### config.mk
export PLATFORM = asap7
export DESIGN_NAME = eth_tx_arb
export DESIGN_NICKNAME = d
export VERILOG_FILES = /design/src/rtl/eth_tx_arb.sv
export SDC_FILE = /design/constraint.sdc
export NUM_CORES = 1
export LEC_CHECK = 0
export BUFFER_PORTS_ARGS = -buffer_cell BUFx2_ASAP7_75t_R
export CAP_MARGIN = 20
export CORE_MARGIN = 1.5
export CORE_UTILIZATION = 45
export CORNER = BC
export CTS_CLUSTER_SIZE = 28
export DETAILED_ROUTE_END_ITERATION = 10
export PLACE_DENSITY = 0.67
export SLEW_MARGIN = 40
export SYNTH_ARGS = -nofsm -noshare
export SYNTH_HDL_FRONTEND = slang
export SYNTH_SLANG_ARGS = --single-unit
### constraint.sdc
# times in ps, capacitances in fF
create_clock -name Clk -period 240 [get_ports Clk]
set_input_delay 48 -clock Clk [delete_from_list [all_inputs] [get_ports Clk]]
set_output_delay 48 -clock Clk [all_outputs]
set_load 2 [all_outputs]
### src/rtl/eth_tx_arb.sv
`default_nettype none
// ============================================================================
// Module   : eth_tx_arb
// Brief    : Two-requester round-robin RMII transmit arbiter with IPG and watchdog.
// Revision : 1.0
// ============================================================================
module eth_tx_arb #(
    parameter int pIPG_CYCLES = 48,
    parameter int pTIMEOUT    = 4096
) (
    input  logic       Clk,
    input  logic       Rst_n,
    input  logic [1:0] Req,
    output logic [1:0] Gnt,
    output logic       Tx_Sel,
    output logic       Tx_Start,
    input  logic       Tx_Done,
    output logic       Tx_Abort,
    output logic       Busy
);
    localparam int                 c_GAP_W     = (pIPG_CYCLES > 1) ? $clog2(pIPG_CYCLES) : 1;
    localparam logic [c_GAP_W-1:0] c_GAP_LAST  = c_GAP_W'(pIPG_CYCLES - 1);
    localparam logic [15:0]        c_WDOG_LAST = 16'(pTIMEOUT - 1);

    typedef enum logic [1:0] {
        ST_IDLE   = 2'd0,
        ST_ACTIVE = 2'd1,
        ST_IPG    = 2'd2
    } state_t;

    logic               r_rstMeta_n;
    logic               r_rstSync_n;
    state_t             r_state;
    state_t             w_stateNxt;
    logic [1:0]         r_gnt;
    logic [1:0]         w_gntNxt;
    logic               r_txSel;
    logic               w_txSelNxt;
    logic               r_txStart;
    logic               w_txStartNxt;
    logic               r_txAbort;
    logic               w_txAbortNxt;
    logic               r_busy;
    logic               w_busyNxt;
    logic [15:0]        r_wdog;
    logic [15:0]        w_wdogNxt;
    logic [c_GAP_W-1:0] r_gap;
    logic [c_GAP_W-1:0] w_gapNxt;
    logic               r_last;
    logic               w_lastNxt;
    logic               w_pick;

    // Reset asserts immediately but releases only after two clean Clk edges.
    always_ff @(posedge Clk or negedge Rst_n) begin
        if (!Rst_n) begin
            r_rstMeta_n <= 1'b0;
            r_rstSync_n <= 1'b0;
        end else begin
            r_rstMeta_n <= 1'b1;
            r_rstSync_n <= r_rstMeta_n;
        end
    end

    always_ff @(posedge Clk or negedge r_rstSync_n) begin
        if (!r_rstSync_n) begin
            r_state   <= ST_IDLE;
            r_gnt     <= 2'b00;
            r_txSel   <= 1'b0;
            r_txStart <= 1'b0;
            r_txAbort <= 1'b0;
            r_busy    <= 1'b0;
            r_wdog    <= 16'd0;
            r_gap     <= '0;
            r_last    <= 1'b1;
        end else begin
            r_state   <= w_stateNxt;
            r_gnt     <= w_gntNxt;
            r_txSel   <= w_txSelNxt;
            r_txStart <= w_txStartNxt;
            r_txAbort <= w_txAbortNxt;
            r_busy    <= w_busyNxt;
            r_wdog    <= w_wdogNxt;
            r_gap     <= w_gapNxt;
            r_last    <= w_lastNxt;
        end
    end

    // With both requesting, the one not served last time wins.
    assign w_pick = (Req == 2'b11) ? ~r_last : Req[1];

    always_comb begin
        w_stateNxt   = r_state;
        w_gntNxt     = r_gnt;
        w_txSelNxt   = r_txSel;
        w_txStartNxt = 1'b0;
        w_txAbortNxt = 1'b0;
        w_wdogNxt    = r_wdog;
        w_gapNxt     = r_gap;
        w_lastNxt    = r_last;
        case (r_state)
            ST_IDLE: begin
                if (Req != 2'b00) begin
                    w_stateNxt   = ST_ACTIVE;
                    w_gntNxt     = w_pick ? 2'b10 : 2'b01;
                    w_txSelNxt   = w_pick;
                    w_txStartNxt = 1'b1;
                    w_lastNxt    = w_pick;
                    w_wdogNxt    = 16'd0;
                end
            end
            ST_ACTIVE: begin
                if (Tx_Done) begin
                    w_stateNxt = ST_IPG;
                    w_gntNxt   = 2'b00;
                    w_gapNxt   = '0;
                end else if (r_wdog == c_WDOG_LAST) begin
                    w_stateNxt   = ST_IPG;
                    w_gntNxt     = 2'b00;
                    w_txAbortNxt = 1'b1;
                    w_gapNxt     = '0;
                end else begin
                    w_wdogNxt = r_wdog + 16'd1;
                end
            end
            ST_IPG: begin
                if (r_gap == c_GAP_LAST) begin
                    w_stateNxt = ST_IDLE;
                end else begin
                    w_gapNxt = r_gap + 1'b1;
                end
            end
            default: begin
                w_stateNxt = ST_IDLE;
                w_gntNxt   = 2'b00;
                w_txSelNxt = 1'b0;
                w_wdogNxt  = 16'd0;
                w_gapNxt   = '0;
            end
        endcase
        w_busyNxt = (w_stateNxt != ST_IDLE);
    end

    assign Gnt      = r_gnt;
    assign Tx_Sel   = r_txSel;
    assign Tx_Start = r_txStart;
    assign Tx_Abort = r_txAbort;
    assign Busy     = r_busy;

endmodule
`default_nettype wire

==> results of run 1 <==
-- registers in the layout, summed over array words and instances (netlist names), 2 cells and up --
register	count
Gnt	2
r_state	2
r_wdog	16
r_gap	6
-- placed cells by master (no fill, tap or decap), drive strengths merged --
cell type,instances
AND2,6
AND3,7
AND4,4
AO21,16
AO221,1
AO32,1
AOI21,11
AOI211,2
AOI22,1
BUF,26
DFFASRHQN,33
INV,29
NAND2,8
NOR2,4
NOR3,2
OA21,10
OA211,1
OAI21,12
OR2,4
OR3,23
OR4,4
TIEHI,34
-- critical path, delay by kind of cell, from the launching register on --
kind | cells | cell delay [ps]
compound gates | 2 | 34
buf+inv | 1 | 25
simple gates | 3 | 91
flops | 1 | 50
-- worst max path at each step --
stage,startpoint,end,slack [ps],cells past startpoint
after global routing,r_wdog[1],r_wdog[8],14,6
after global placement,r_wdog[1],r_wdog[8],29,6
after detailed placement,r_wdog[1],r_wdog[8],26,6
final,r_wdog[1],r_wdog[8],20,6
after CTS,r_wdog[1],r_wdog[8],24,6
after floorplan,r_wdog[0],r_wdog[15],37,6
-- cell families after synthesis --
family	share of synthesized area (%)
other	0.1645
buffers and inverters	8.059
AO/OA/AOI/OAI	22.48
flip-flops	47.04
AND/OR/NAND/NOR	22.26
-- routing by layer --
metal	vias to the layer above	wire (µm)
M6	0	0
M2	982	175
M7	-	0
M3	77	200
M1	701	-
M5	0	4
M4	4	28
-- per-stage QoR --
| step | hold WS (ps) | utilization [%] | cells | power, µW | cell area (µm²) |
|---|---|---|---|---|---|
| 6_report | 11.35 | 53.14 | 295 | 671.2 | 30.81 |
| 5_1_grt | 8.211 | 53.14 | 295 | 699.8 | 30.81 |
| 4_1_cts | 10.83 | 53.14 | 295 | 675.2 | 30.81 |
| 3_5_place_dp | 31.86 | 52.01 | 286 | 567.0 | 30.15 |
| 3_3_place_gp | 31.28 | 52.01 | 286 | 564.9 | 30.15 |
| 2_1_floorplan | 30.83 | - | 222 | 528.2 | 28.04 |
-- synthesized netlist by cell type, types with 5 or more instances --
cell         instances  share of area (%)
AOI21x1             11                4.8
OAI21x1             12                5.3
OA21x2              10                3.8
OR3x2                5                1.9
AND3x1               7                2.3
OR3x1               18                5.9
INVx1               28                4.6
DFFASRHQNx1         33                 47
NAND2x1              8                2.6
AND2x2               6                2.0
AO21x1              16                5.3
-- power by group through the flow --
stage / logic (µW) / clock network [µW] / registers (µW)
2_1_floorplan: 295 / 0 / 233
4_1_cts: 329 / 112 / 234
3_5_place_dp: 328 / 0 / 239
6_report: 328 / 110 / 234
3_3_place_gp: 327 / 0 / 238
5_1_grt: 345 / 118 / 237
-- layout make-up --
class                   count  area, µm²
well taps                  56      1.633
flip-flops and latches     33      12.51
multi-input cells         117      11.90
repair buffers             18      1.414
clock buffers               8     0.5832
fillers                   325      27.16
tie cells                  34      1.487
inverters                  29      1.283
-- what timing repair did --
| item | CTS | global route |
|---|---|---|
| setup endpoints to repair | 0 | 0 |
| hold buffers | 1 | 0 |
| hold endpoints to repair | 2 | 0 |
==> flow_metrics.py, run 1 <==
metrics = {
    "run_status": {
        "status": "finished, final reports clean",
    },
    "global_routing": {
        "grt_pass1_vias": 1663,
        "grt.overflow.total": 0,
        "globalRoutem4Util_pct": 1.793,
        "grt_usage_pct": 4.873,
        "grt_busiest_layer": "M2",
        "grt_use_m2_pct": 11.40,
        "grt_start_max_net_pins": 18,
        "grt_pass1_wl_um": 722,
        "gr-usage-m3_pct": 9.547,
    },
    "detailed_routing": {
        "firstDrtPassIters": 2,
        "drt-total-wl_um": 409,
        "ant_nets": 0,
        "wl_per_cell_um": 1.386,
        "drt-initial-drc-count": 39,
        "drc": 0,
        "viasPerCell": 5.980,
        "vias": 1764,
    },
    "clock_tree": {
        "htree_levels": 2,
        "clk-insertion-delay-late_ps": 37,
        "cts_buffer_depth": 2,
        "clkTransAtPathRegs_ps": 21,
        "cts_resized": 0,
        "cts_made_buffers": 5,
        "cts.repair_timing.setup_buffer_count": 0,
        "root_buffer": "BUFx2",
        "cts_tree": "done",
        "clock-sinks": 33,
    },
    "setup_path": {
        "worst_r2r_endpoint": "r_wdog[8]",
        "r2r_setup_slack_ps": 20,
        "cp.required_ps": 264,
        "cp_data_arrival_time_ps": 244,
        "cp-start-kind": "flop",
        "crit_type": "flop to flop",
        "end_kind": "flop",
        "r2r_start": "r_wdog[1]",
        "max_stage_delay_ps": 50,
        "critPathMaxFanout": 16,
        "r2r_cells": 6,
        "cp_slowest_cell": "DFFASRHQNx1",
        "critical_path.cell_chain": "OR3x1, NOR3x2, AO221x1, BUFx3, OR3x2, AOI21x1",
    },
    "floorplan": {
        "rows": 28,
        "start_util_pct": 45.88,
        "core_area_um2": 57.97,
        "die_y_um": 10.69,
        "num_io_pins": 11,
        "die-area_um2": 114.2,
        "die_w_um": 10.69,
    },
    "timing": {
        "fin_crit_sh_pct": 91.49,
        "drv_slew": 0,
        "hold_viol": 0,
        "skew_ps": 2.815,
        "worst_slew_pin_slew_ps": 94.34,
        "setup_viol": 0,
        "setup_tns_ps": 0,
        "setup_slack_ps": 20.43,
        "clock.fmax_mhz": 4554,
        "grt_setup_unrepaired": "no",
        "period_minus_slack_ps": 219.6,
        "slew_headroom_pct": 70.52,
    },
    "finish": {
        "area_growth_pct": 15.84,
        "antenna_cells": 0,
        "layout.nets": 243,
        "final_layout_size_suffix_gt1_share_pct": 22.59,
    },
    "power": {
        "cellPowerDensity_mw_per_mm2": 21790,
        "sw_frac_of_total_pct": 42.64,
        "power_frac_clock_pct": 16.4,
        "pwr-share-seq_pct": 34.8,
        "p_switching_uw": 286.2,
        "p_comb_share_pct": 48.8,
        "p_leak_uw": 0.01332,
        "peakVddDrop_mv": 4.373,
        "p_int_uw": 385.0,
    },
    "synthesis": {
        "yosys_register_bits": 33,
        "yosysWarnings": 1,
        "synth_top_flop_cell": "DFFASRHQNx1",
        "syn_area_per_cell_um2": 0.1407,
        "synthArstFlopShare_pct": 100.0,
        "synthesis.area_um2": 26.59,
        "ys_seq_area_share_pct": 47.04,
        "ys_types": 28,
        "synth_cells": 189,
    },
    "flow_run": {
        "cap_viol_max_count": 0,
    },
    "worst_hold_path": {
        "hold_path.class": "primary input to async pin",
    },
    "place": {
        "gp_congestion": 0.5198,
        "place_ws_ps": 26.20,
        "port_buffers": 10,
        "hpwl_um": 309.4,
    },
}
(Power assumes the default switching activity.)
==> run 2, diff against run 1 <==
--- a/config.mk
+++ b/config.mk
@@ -13,4 +13,5 @@
 export CTS_CLUSTER_SIZE = 28
 export DETAILED_ROUTE_END_ITERATION = 10
+export HOLD_SLACK_MARGIN = 5.0
 export PLACE_DENSITY = 0.67
 export SLEW_MARGIN = 40
==> constraint.sdc (replaced) <==
# times in ps, capacitances in fF
create_clock -name Clk -period 240 [get_ports Clk]
set_input_delay 12 -clock Clk [delete_from_list [all_inputs] [get_ports Clk]]
set_output_delay 12 -clock Clk [all_outputs]
set_load 2 [all_outputs]
==> run 2 against run 1 <==
  * Utilization is 0.93 points higher
  * Sequential power hardly changed
  * Non-clock buffer count is 7 higher
  * Sequential share of layout area is 0.70 points lower
  * Worst hold slack worse by 1.9 ps
  * Critical path depth stayed put
  * Largest cell class unchanged
  * Count of clock-buffer cells in the layout is 1 lower
  * Critical endpoint unchanged
  * Clock skew hardly changed
  * Combinational power is 2% higher
==> flow_metrics.py, run 2 (synthesis gave the netlist of run 1 again) <==
metrics = {
    "place": {
        "gp_congestion": 0.5197,
        "port_buffers": 10,
        "hpwl_um": 316.8,
    },
    "timing": {
        "worst_slew_pin_slew_ps": 91.89,
        "drv_slew": 0,
        "slew_headroom_pct": 71.28,
        "setup_tns_ps": 0,
        "hold_viol": 0,
        "fin_crit_sh_pct": 91.25,
        "setup_viol": 0,
        "skew_ps": 2.801,
        "grt_setup_unrepaired": "no",
        "period_minus_slack_ps": 219.0,
        "clock.fmax_mhz": 4566,
    },
    "clock_tree": {
        "clkTransAtPathRegs_ps": 21,
        "clk-insertion-delay-late_ps": 37,
        "clock-sinks": 33,
        "htree_levels": 2,
        "cts_buffer_depth": 2,
        "cts_resized": 0,
        "cts_tree": "done",
        "holdBufCountCts": 8,
        "cts_made_buffers": 5,
        "root_buffer": "BUFx2",
        "cts.repair_timing.setup_buffer_count": 0,
    },
    "run_status": {
        "status": "finished, final reports clean",
    },
    "detailed_routing": {
        "m4_length_um": 27,
        "drc": 0,
        "firstDrtPassIters": 2,
        "wl_per_cell_um": 1.429,
        "wl_m3_um": 218,
        "vias": 1825,
        "ant_nets": 0,
        "drt-initial-drc-count": 39,
        "m2Wirelength_um": 179,
        "drt-total-wl_um": 430,
        "viasPerCell": 6.063,
    },
    "setup_path": {
        "critical_path_buf_inv_count": 1,
        "critPathMaxFanout": 16,
        "cp-start-kind": "flop",
        "cp_slowest_cell": "DFFASRHQNx1",
        "critical_path.cell_chain": "OR3x1, NOR3x2, AO221x1, BUFx3, OR3x2, AOI21x1",
        "crit_type": "flop to flop",
        "cp_data_arrival_time_ps": 242,
        "cp.required_ps": 263,
        "critical-path-top-delay-family": "simple AND/OR/NAND/NOR gates",
        "end_kind": "flop",
        "max_stage_delay_ps": 50,
    },
    "finish": {
        "largest_reg_flops": 16,
        "layout_commonest_cell": "TIEHIx1",
        "antenna_cells": 0,
        "largest_register": "r_wdog",
        "reg_top3": "r_wdog: 16 flops, r_gap: 6 flops",
        "layout.nets": 250,
        "area_growth_pct": 17.87,
        "final_layout_size_suffix_gt1_share_pct": 24.49,
        "multi_input_area_um2": 11.90,
        "regArea_um2": 12.51,
        "finalCoreUtilization_pct": 54.07,
        "fill_cells": 335,
        "mostFrequentLayoutCells": "34 x TIEHIx1, 33 x DFFASRHQNx1, 28 x INVx1, 24 x BUFx2, 18 x OR3x1",
    },
    "floorplan": {
        "rows": 28,
        "core_area_um2": 57.97,
        "die_y_um": 10.69,
        "start_util_pct": 45.88,
        "die_w_um": 10.69,
        "num_io_pins": 11,
        "die-area_um2": 114.2,
    },
    "global_routing": {
        "globalRoutem4Util_pct": 1.578,
        "grt_usage_pct": 4.949,
        "gr-usage-m3_pct": 9.794,
        "grt_pass1_vias": 1658,
        "grt_start_max_net_pins": 18,
        "grt_pass1_wl_um": 743,
        "grt_busiest_layer": "M2",
        "grt.overflow.total": 0,
        "grt_use_m2_pct": 11.60,
    },
    "power": {
        "p_comb_share_pct": 48.8,
        "pwr-share-seq_pct": 34.1,
        "p_leak_uw": 0.01369,
        "power_frac_clock_pct": 17.1,
        "peakVddDrop_mv": 4.115,
        "p_int_uw": 398.2,
        "sw_frac_of_total_pct": 42.01,
        "power_uw": 686.6,
        "cellPowerDensity_mw_per_mm2": 21900,
        "p_switching_uw": 288.4,
    },
    "worst_hold_path": {
        "hold_path.class": "primary input to async pin",
    },
    "flow_run": {
        "cap_viol_max_count": 0,
    },
}
run 2: cell types whose count changed in the layout (fill, tap and decap cells not counted), sizes merged:
cell	change
BUF	+6
run 2: layer usage:
| layer | vias to the layer above | part of all wire [%] |
|---|---|---|
| M7 | - | 0 |
| M6 | 0 | 0 |
| M5 | 0 | 1.2 |
| M4 | 6 | 6.3 |
| M3 | 73 | 51 |
| M2 | 1032 | 42 |
| M1 | 714 | - |
run 2: worst register-to-register path, delay by kind of cell, from the launching register on:
kind | cells | stage delay (ps)
and+or+nand+nor | 3 | 95
AOI/OAI and AO/OA | 2 | 35
DFF | 1 | 50
buffers and inverters | 1 | 26
run 2: stage by stage:
step / instance area, µm² / setup WS (ps) / hold WS [ps] / cells
floorplan: 28.04 / 37.22 / -4.904 / 222
global placement: 30.15 / 29.02 / 5.368 / 286
detailed placement: 30.15 / 26.29 / 5.414 / 286
CTS: 31.35 / 22.82 / 8.600 / 301
global route: 31.35 / 14.39 / 8.581 / 301
finish: 31.35 / 21.00 / 9.450 / 301
run 2: final timing paths:
check	from	depth (start not counted)	slack (ps)	end
worst max-delay path	r_wdog[1]	6	21	r_wdog[8]
worst min-delay path	Rst_n	5	9	r_rstMeta_n
worst max register to register	r_wdog[1]	6	21	r_wdog[8]
worst min register to register	r_rstMeta_n	1	32	r_rstSync_n
max in group asynchronous	r_rstSync_n	2	132	r_wdog[6]
min in group Clk	Req[0]	3	13	Tx_Start
run 2: area by class of cell:
class	count	share of cell area (%)
multi-input cells	117	37.95
repair buffers	25	6.140
well taps	56	5.209
flip-flops and latches	33	39.91
inverters	29	4.093
clock buffers	7	1.953
tie cells	34	4.744
run 2: power by group through the flow:
stage               Sequential, µW  Combinational (µW)  Clock [µW]
floorplan                      233                 295           0
finish                         234                 335         117
CTS                            234                 336         119
detailed placement             239                 329           0
global placement               238                 327           0
global route                   237                 353         125
==> run 3, diff against run 2 <==
BUFFER_PORTS_ARGS = default   (was -buffer_cell BUFx2_ASAP7_75t_R)
DONT_BUFFER_PORTS = 1   (was default)
PLACE_DENSITY = 0.65   (was 0.67)
==> run 3 against run 2 <==
  * Final cell count decreased by 2.0%
  * Utilization fell by 0.40 points
  * Fmax up 0.89%
  * Sequential cell count unchanged
  * Non-clock buffer count decreased by 7
  * Power up 3.5%
  * Sequential power grew 2%
  * Register-to-register slack improved by 2 ps
  * Global-route usage down 0.20 points
  * Critical path depth did not move
  * Clock skew up 0.43 ps
  * Sequential share of layout area is 0.30 points higher
  * Critical path type unchanged
  * Critical endpoint unchanged
==> flow_metrics.py, run 3 (synthesis gave the netlist of run 1 again) <==
metrics = {
    "place": {
        "gp_congestion": 0.5163,
        "port_buffers": 0,
        "hpwl_um": 294.3,
    },
    "timing": {
        "skew_ps": 3.236,
        "fin_crit_sh_pct": 90.44,
        "worst_slew_pin_slew_ps": 70.52,
        "setup_viol": 0,
        "period_minus_slack_ps": 217.1,
        "hold_viol": 0,
        "clock.fmax_mhz": 4607,
        "slew_headroom_pct": 77.96,
        "grt_setup_unrepaired": "no",
        "drv_slew": 0,
        "setup_tns_ps": 0,
    },
    "clock_tree": {
        "cts_tree": "done",
        "htree_levels": 2,
        "root_buffer": "BUFx2",
        "clkTransAtPathRegs_ps": 23,
        "clock-sinks": 33,
        "clk-insertion-delay-late_ps": 37,
        "cts_buffer_depth": 2,
        "cts.repair_timing.setup_buffer_count": 0,
        "cts_made_buffers": 5,
    },
    "worst_hold_path": {
        "hold_start": "Tx_Done",
        "worstHoldPathCells": 4,
        "min_to": "Tx_Abort",
        "hold_path.class": "primary input to flop",
    },
    "setup_path": {
        "cp.required_ps": 264,
        "r2r_start": "r_wdog[1]",
        "critical_path.cell_chain": "OR3x1, NOR3x2, AO221x1, BUFx3, OR3x2, AOI21x1",
        "critPathMaxFanout": 16,
        "cp_slowest_cell": "DFFASRHQNx1",
        "r2r_cells": 6,
        "crit_type": "flop to flop",
        "end_kind": "flop",
        "max_stage_delay_ps": 50,
        "cp-start-kind": "flop",
        "worst_r2r_endpoint": "r_wdog[8]",
        "r2r_setup_slack_ps": 23,
        "cp_data_arrival_time_ps": 241,
    },
    "flow_run": {
        "cap_viol_max_count": 0,
    },
    "finish": {
        "regArea_um2": 12.51,
        "layout.nets": 243,
        "antenna_cells": 0,
        "layout_commonest_cell": "TIEHIx1",
        "reg_top3": "r_wdog: 16 flops, r_gap: 6 flops",
        "mostFrequentLayoutCells": "34 x TIEHIx1, 33 x DFFASRHQNx1, 28 x INVx1, 18 x OR3x1, 18 x BUFx2",
        "final_layout_size_suffix_gt1_share_pct": 22.59,
        "multi_input_area_um2": 11.90,
        "fill_cells": 334,
        "largest_reg_flops": 16,
        "finalCoreUtilization_pct": 53.67,
        "area_growth_pct": 17.00,
        "largest_register": "r_wdog",
    },
    "global_routing": {
        "grt.overflow.total": 0,
        "grt_pass1_vias": 1622,
        "grt_start_max_net_pins": 32,
        "grt_pass1_wl_um": 704,
        "grt_usage_pct": 4.744,
    },
    "detailed_routing": {
        "vias": 1764,
        "wl_per_cell_um": 1.407,
        "drc": 0,
        "firstDrtPassIters": 3,
        "ant_nets": 0,
        "viasPerCell": 5.980,
        "drt-total-wl_um": 415,
        "drt-initial-drc-count": 65,
    },
    "floorplan": {
        "die_w_um": 10.69,
        "start_util_pct": 45.88,
        "die_y_um": 10.69,
        "core_area_um2": 57.97,
        "die-area_um2": 114.2,
        "rows": 28,
        "num_io_pins": 11,
    },
    "power": {
        "peakVddDrop_mv": 4.472,
        "power_uw": 710.5,
        "p_leak_uw": 0.01364,
        "cellPowerDensity_mw_per_mm2": 22840,
    },
    "run_status": {
        "status": "finished, final reports clean",
    },
}
[run 3: changes by cell type in the layout (fill, tap and decap cells not counted)]
cell and delta:
BUFx12 +2, BUFx3 -1, BUFx2 -6, BUFx8 -1
[run 3: area by class of cell]
cell class / instances / area share [%]
Clock buffer: 8 / 2.905
Tie cell: 34 / 4.780
Timing Repair Buffer: 18 / 4.499
Inverter: 29 / 4.124
Multi-Input combinational cell: 117 / 38.24
Tap cell: 56 / 5.248
Sequential cell: 33 / 40.21
[run 3: per-stage QoR]
stage	setup WS (ps)	hold slack (ps)	area, µm²	instances
after floorplan	37.22	-4.904	28.04	222
after global placement	29.49	-4.852	29.34	275
after detailed placement	27.52	-4.844	29.34	275
after CTS	23.41	5.135	31.11	295
after global routing	16.48	6.247	31.11	295
final	22.94	5.925	31.11	295
[run 3: what timing repair did]
action | 4_1_cts | 5_1_grt
gates resized for setup | 0 | 0
hold endpoints to repair | 16 | 0
hold buffers | 12 | 0
[run 3: how the worst max path moves through the flow]
stage / end / slack, ps / cells after the start / start
6_report: r_wdog[8] / 23 / 6 / r_wdog[1]
5_1_grt: r_wdog[8] / 16 / 6 / r_wdog[1]
4_1_cts: r_wdog[8] / 23 / 6 / r_wdog[1]
3_5_place_dp: r_wdog[8] / 28 / 6 / r_wdog[1]
3_3_place_gp: r_wdog[15] / 29 / 5 / r_wdog[1]
2_1_floorplan: r_wdog[15] / 37 / 6 / r_wdog[0]
[run 3: layer usage]
metal / GRT usage [%] / up-vias / routed length, µm
M1: - / 701 / -
M2: 11.31 / 994 / 179
M3: 8.999 / 62 / 200
M4: 1.650 / 7 / 29
M5: 1.225 / 0 / 6
M6: 0 / 0 / 0
M7: 0 / - / 0
[run 3: power breakdown]
group	internal (µW)	leakage, µW	total, µW	switching, µW
Combinational	133	0.00945	314	182
Sequential	202	0.00347	238	36.4
Clock	89.2	0.000718	158	68.4
[run 3: worst max-delay path: cells and delay by family, from the launching register on]
kind	cells	cell delay (ps)
buf+inv	1	25
compound gates	2	34
flops	1	50
simple gates	3	90
